File: src/rtl/fft_reorder_buf.sv
// Ping-pong frame buffer: fills one bank in natural order while the other
// bank drains in bit-reversed address order, sustaining one word per cycle.
module fft_reorder_buf #(
    parameter int DATA_W = 136,
    parameter int ADDR_W = 3
) (
    input  logic              clk,
    input  logic              rst,
    input  logic              in_valid,
    input  logic [DATA_W-1:0] in_data,
    output logic              in_ready,
    output logic              out_valid,
    output logic [DATA_W-1:0] out_data,
    input  logic              out_ready,
    output logic              out_last
);
    localparam int DEPTH = 1 << ADDR_W;
    localparam logic [ADDR_W-1:0] LAST_IDX = ADDR_W'(DEPTH - 1);

    // Handshakes: a word moves on any rising edge where valid && ready are
    // both high; a producer holding valid keeps its data stable until ready.
    logic [DATA_W-1:0] mem_q [2][DEPTH];
    logic [1:0]        full_q, full_d;
    logic              wb_q, wb_d;
    logic              rb_q, rb_d;
    logic [ADDR_W-1:0] wi_q, wi_d;
    logic [ADDR_W-1:0] ri_q, ri_d;
    logic [ADDR_W-1:0] ri_rev;
    logic              wr_en, rd_en;

    always_comb begin
        ri_rev = '0;
        for (int b = 0; b < ADDR_W; b++) begin
            ri_rev[b] = ri_q[ADDR_W-1-b];
        end
    end

    assign in_ready  = !full_q[wb_q];
    assign out_valid = full_q[rb_q];
    assign out_data  = mem_q[rb_q][ri_rev];
    assign out_last  = out_valid && (ri_q == LAST_IDX);

    assign wr_en = in_valid && in_ready;
    assign rd_en = out_valid && out_ready;

    // Write and read always target different banks, so both updates may apply.
    always_comb begin
        full_d = full_q;
        wb_d   = wb_q;
        rb_d   = rb_q;
        wi_d   = wi_q;
        ri_d   = ri_q;
        if (wr_en) begin
            if (wi_q == LAST_IDX) begin
                full_d[wb_q] = 1'b1;
                wi_d         = '0;
                wb_d         = !wb_q;
            end else begin
                wi_d = wi_q + 1'b1;
            end
        end
        if (rd_en) begin
            if (ri_q == LAST_IDX) begin
                full_d[rb_q] = 1'b0;
                ri_d         = '0;
                rb_d         = !rb_q;
            end else begin
                ri_d = ri_q + 1'b1;
            end
        end
    end

    always_ff @(posedge clk) begin
        if (rst) begin
            full_q <= '0;
            wb_q   <= 1'b0;
            rb_q   <= 1'b0;
            wi_q   <= '0;
            ri_q   <= '0;
        end else begin
            full_q <= full_d;
            wb_q   <= wb_d;
            rb_q   <= rb_d;
            wi_q   <= wi_d;
            ri_q   <= ri_d;
        end
    end

    always_ff @(posedge clk) begin
        if (rst) begin
            for (int bk = 0; bk < 2; bk++) begin
                for (int a = 0; a < DEPTH; a++) begin
                    mem_q[bk][a] <= '0;
                end
            end
        end else if (wr_en) begin
            mem_q[wb_q][wi_q] <= in_data;
        end
    end

endmodule

File: config.mk
export PLATFORM = asap7
export DESIGN_NAME = fft_reorder_buf
export DESIGN_NICKNAME = d
export VERILOG_FILES = /design/src/rtl/fft_reorder_buf.sv
export SDC_FILE = /design/constraint.sdc
export NUM_CORES = 2
export LEC_CHECK = 0
export BUFFER_PORTS_ARGS = -buffer_cell BUFx2_ASAP7_75t_R
export CORE_MARGIN = 1
export CORE_UTILIZATION = 30
export CORNER = WC
export DETAILED_ROUTE_END_ITERATION = 6
export GPL_TIMING_DRIVEN = 0
export MAX_ROUTING_LAYER = M5
export PLACE_DENSITY_LB_ADDON = 0.1
export SLEW_MARGIN = 40
export SYNTH_ARGS = -nofsm -noshare
export SYNTH_HDL_FRONTEND = slang
export SYNTH_SLANG_ARGS = --single-unit
File: constraint.sdc
# times in ps, capacitances in fF
create_clock -name clk -period 490 [get_ports clk]
set_input_delay 73.5 -clock clk [delete_from_list [all_inputs] [get_ports clk]]
set_output_delay 73.5 -clock clk [all_outputs]
set_load 10 [all_outputs]
* Word level (Yosys, flattened, before mapping)
Memory sizes are Yosys's and may differ from the RTL's. A register that Yosys moved wholly into a read port is not among the register bits.
Index checks and enable logic that the tools add are counted.
** Operators by class
- $add $sub $neg :: 2
- $lt $le $gt $ge :: 7
- Equality and inequality tests :: 2
- Muxes and demuxes :: 29
- Bitwise logic cells :: 5
- Reductions and logical operators :: 12
** Operator list (number)
- 1088-bit 2-to-1 mux :: 3
- 1088-bit OR reduction :: 1
- 136-bit binary-select mux with 3-bit select :: 1
- 136-bit demux with 3-bit select :: 1
- 136-bit 2-to-1 mux :: 3
- 1-bit 2-to-1 mux :: 13
- 4-bit greater-or-equal comparator, second input constant :: 2
- 2-bit 2-to-1 mux :: 4
- 3-bit NOT with 4-bit output :: 2
- 3-bit by 1-bit adder with 3-bit output, second input constant :: 2
- 3-bit == test, second input constant :: 2
- 1-bit logical AND :: 6
- 3-bit 2-to-1 mux :: 2
- 1-bit by 2-bit < comparator with 1-bit output, second input constant :: 2
- 4-bit by 1-bit < comparator with 1-bit output, second input constant :: 1
- 2-bit AND reduction :: 2
- 1-bit zero test :: 3
- 2-bit bitwise AND :: 1
- 1-bit demux with 1-bit select :: 2
- 1-bit greater-or-equal comparator, second input constant :: 2
- 2-bit NOT :: 1
- 2-bit bitwise OR :: 1
** Storage, ports and cells
- Flip-flop bits (word level) :: 10
- RAM bits :: 2176
- Output and inout bits :: 139
- Logic and storage cells :: 63
- Memories kept :: 1
** Memories
- mem_q :: words 2, bits a word 1088, rd ports 1, clocked after Yosys merged registers in 1, write ports 2, RTL line 22 : logic [DATA_W-1:0] mem_q [2][DEPTH];

* Longest topological paths before layout
- Word-level depth :: 10
- Depth in mapped cells :: 9

* Worst setup path after synthesis
OpenSTA, ideal clock, no wires.
- Kind :: flip-flop to output port
- Start point :: reg ri_q[2]
- End point :: out out_data[102]
- Arrival time :: 455.2 ps
- Required time :: 416.5 ps
- Path slack :: -38.7 ps
- Stages on the path, launching flop included :: 9
- Path buffers :: 4
- Path through :: DFFHQNx1 BUFx2 NOR2x1 BUFx3 BUFx2 BUFx2 AOI22x1 AND3x1 AO21x1
** On the way
- Word-level cells in the longest chain between the ends :: 4
** RTL lines
- from (decl) :: RTL line 27 : logic [ADDR_W-1:0] ri_q, ri_d;
- from (signal assigned) :: RTL line 85 : ri_q <= ri_d;
- 3-bit NOT with 4-bit output (not written as such) :: RTL line 40 : assign out_data = mem_q[rb_q][ri_rev];
- 136-bit binary-select mux with 3-bit select :: RTL line 40
- 136-bit 2-to-1 mux (not written as such) (2 in a row) :: RTL line 40
- to (decl) :: RTL line 13 : output logic [DATA_W-1:0] out_data,
No other way between the ends. The select of a mux whose other input is x is not followed.

* Final worst setup path
- Start point :: reg ri_q[2]
- End point :: out out_data[68]
The elaborated chain is that of the path after synthesis.

==> impl_metrics.py <==
metrics = {
    "clock_tree": {
        "insertion_delay_ps": 172,
        "path_clk_slew_ps": 22,
        "clockRootBuffer": "BUFx16f",
        "h-tree-depth": 4,
        "clockBufferDepth": 4,
        "cts_sinks": 2187,
        "cts_tree": "built",
        "cts_buffers": 145,
    },
    "yosys": {
        "synth-xor-area-share_pct": 0.04228,
        "syn-cell-area_um2": 1517,
        "syn_nets": 11537,
        "synth_comb_area_leader": "compound AO/OA/AOI/OAI gates",
        "ys.flop_type": "DFFHQNx1",
        "ys_types": 35,
        "ys_seq_area_share_pct": 42.03,
        "syn_inst": 11397,
        "synth-async-reset-ratio_pct": 0,
        "avgSynthCellArea_um2": 0.1331,
        "yosys.area_share.simple_pct": 15.87,
        "synth_compound_area_share_pct": 34.12,
        "yosys.area_share.adder_pct": 0,
        "yosysWarnings": 1,
        "ys_seq_elements": 2187,
    },
    "finish": {
        "fin_nets": 12469,
        "diodes": 0,
        "synthToLayoutAreaGrowth_pct": 12.86,
        "design_area_um2": 1713,
        "final_cells": 13227,
        "regArea_um2": 637.7,
        "fill_cells": 23481,
        "multiInputGateArea_um2": 762.8,
        "layout-drive-gt1-share_pct": 42.42,
    },
    "placed_design": {
        "place.gp.congestion": 0.6396,
        "io_buffer_count": 278,
        "hpwl_mm": 43.26,
        "placed_cells": 12528,
        "dpl_cell_area_um2": 1576,
        "place_ws_ps": -278.1,
    },
    "worst_setup_path": {
        "cpPeakStageDelay_ps": 101,
        "arrival_ps": 724,
        "crit_buf_inv": 7,
        "critPathKind": "flip-flop to primary output",
        "cp-end-kind": "primary output",
        "cp_data_required_time_ps": 417,
        "worst_setup_path_start_kind": "flip-flop",
        "crit_path_top_delay_cell": "DFFHQNx1",
        "crit_fanout": 10,
        "crit_path_cell_trace": "INVx1, AND2x4, BUFx12f, BUFx16f, BUFx3, BUFx12f, BUFx4f, AOI22x1, AND3x1, AO21x2, BUFx4f",
        "cp_top_family": "buffers and inverters",
    },
    "pwr": {
        "pwr_density_cell_nw_per_um2": 5887,
        "ir_worst_vdd_mv": 2.932,
        "leakagePower_uw": 26.93,
    },
    "global_route": {
        "grt_max_degree": 23,
        "overflow": 0,
        "first_global_vias": 98496,
        "grt_usage_pct": 16.00,
        "grt_pass1_wl_mm": 76.05,
    },
    "sta": {
        "fin_ws_ps": -307.7,
        "grt_setup_unrepaired": "yes",
        "period_minus_slack_ps": 797.7,
        "clock.fmax_mhz": 1254,
        "setup_tns_ps": -194720,
        "worstMarginPinSlew_ps": 196.6,
        "max_slew_margin_pct": 38.56,
        "finalCritPeriodShare_pct": 162.8,
        "finalClockSkew_ps": 17.37,
        "finalSetupViolations": 2195,
        "drv_slew": 0,
        "hold_viol_final": 0,
    },
    "die": {
        "start_util_pct": 30.07,
        "rows": 263,
        "num_io_pins": 279,
        "core_area_um2": 5046,
        "die_area_um2": 5347,
        "fp.dieH_um": 73.12,
        "die_x_um": 73.12,
    },
    "route": {
        "firstDrtPassIters": 4,
        "post_drt_wl_per_cell_um": 4.331,
        "drt_iter0_drc": 1732,
        "route.detailed.drc": 0,
        "dr_total_vias": 116847,
        "post_drt_via_cell_ratio": 8.834,
        "routed_wl_mm": 57.28,
        "final_antenna_net_count": 0,
    },
    "outcome": {
        "run_status": "finished, violations left",
        "failed_checks": "negative setup slack",
    },
    "hold_path": {
        "hold_path_class": "primary input to flip-flop",
    },
    "job": {
        "max_cap_violations": 0,
    },
}
## report_power, final
group	switching, µW	total, µW	leakage [µW]	internal [µW]
registers	83.8	4490	5.70	4400
logic	736	1310	19.6	558
clock network	1640	4280	1.67	2640
total	2460	10100	26.9	7590
## Yosys cell counts, types with 3 or more instances
cell type / count / area share [%]
XNOR2x2: 3 / 0.032
BUFx6f: 6 / 0.058
DFFHQNx1: 2187 / 42
AND2x2: 551 / 3.2
AND3x1: 557 / 3.2
BUFx3: 116 / 0.67
OR4x1: 136 / 0.91
AO32x1: 6 / 0.046
INVx1: 568 / 1.6
OAI21x1: 1755 / 13
OR2x2: 400 / 2.3
BUFx4f: 29 / 0.22
BUFx12f: 15 / 0.26
AND5x1: 5 / 0.038
OR3x1: 275 / 1.6
NAND2x1: 571 / 3.3
BUFx2: 1059 / 5.1
AOI21x1: 4 / 0.031
OA21x2: 1096 / 7.4
AO21x2: 66 / 0.44
NAND2x2: 126 / 1.2
AOI22x1: 268 / 2.6
NOR2x1: 7 / 0.040
OA211x2: 553 / 4.3
AO21x1: 1025 / 5.9
## through the flow
step                utilization, %  hold slack [ps]  power [µW]
global placement             31.00            92.56        5825
global route                 33.94            14.21       10300
floorplan                        -            90.90        5539
finish                       33.94            35.66       10080
CTS                          33.79          0.05916       10100
detailed placement           31.22            92.83        5840
## cells by family (layout without fill, tap and decap cells)
logic type	Yosys count	in the layout
xor+xnor	4	4
simple gates	2638	2638
compound gates	4773	4773
buf+inv	1795	2834
flops	2187	2187
## metal layers
layer	wire (µm)	part of all wire (%)	track usage, %
M2	25430	44	31.45
M3	26400	46	24.13
M4	4476	7.8	2.894
M5	980	1.7	1.375
M6	0	0	-
M7	0	0	-
## path summary, 6_finish.rpt
kind                                from                       to  slack [ps]  cells past startpoint
setup / recovery    ri_q[2]$_SDFFE_PP0P_             out_data[68]        -308                     11
hold / removal              in_data[120]  mem_q[1][528]$_DFFE_PP_          36                      6
setup reg to reg    wi_q[0]$_SDFFE_PP0P_  mem_q[1][395]$_DFFE_PP_        -193                      8
hold reg to reg   mem_q[1][40]$_DFFE_PP_   mem_q[1][40]$_DFFE_PP_          93                      2
## cells in the final DEF, fill, tap and decap left out, drive strengths merged, types with 2 or more instances in the layout
master	instances
BUF	2225
DFFHQN	2187
OAI21	1755
OA21	1096
AO21	1091
NAND2	697
INV	604
AND3	558
OA211	553
AND2	553
OR2	400
OR3	275
AOI22	268
OR4	136
NOR2	8
AO32	6
AND5	6
CKINVDC	5
AOI21	4
XNOR2	3
OR5	2
AND4	2
## worst register-to-register path, stage delays in order, from the launching register on
cell and delay, ps:
DFFHQNx1 121, INVx1 44, AND5x1 103, OR2x2 52, BUFx3 80, BUFx4f 97
BUFx3 90, AND3x1 46, AO21x2 25
## timing repair
action,4_1_cts,5_1_grt
setup buffers,11,7
pin swaps,15,22
gates resized for setup,733,179
setup endpoints to repair,2167,2253
cloned,11,2
hold buffers,409,0
hold endpoints to repair,1759,0
## state kept, by name (all words and copies together) (netlist names), named ones only
signal and cells:
full_q 2, mem_q 2176, rb_q 1, ri_q 3, wb_q 1, wi_q 3
## area by class of cell
class                      instances  share of cell area, %
clock buffer                     214                  4.250
buffer                          1225                  6.530
timing repair buffer             786                  4.353
multi-input combinational       7415                  44.54
tap                              791                  1.347
inverter                         569                  1.457
sequential                      2187                  37.24
clock inverter                    40                 0.2844
Power figures use the tool's default switching activity.
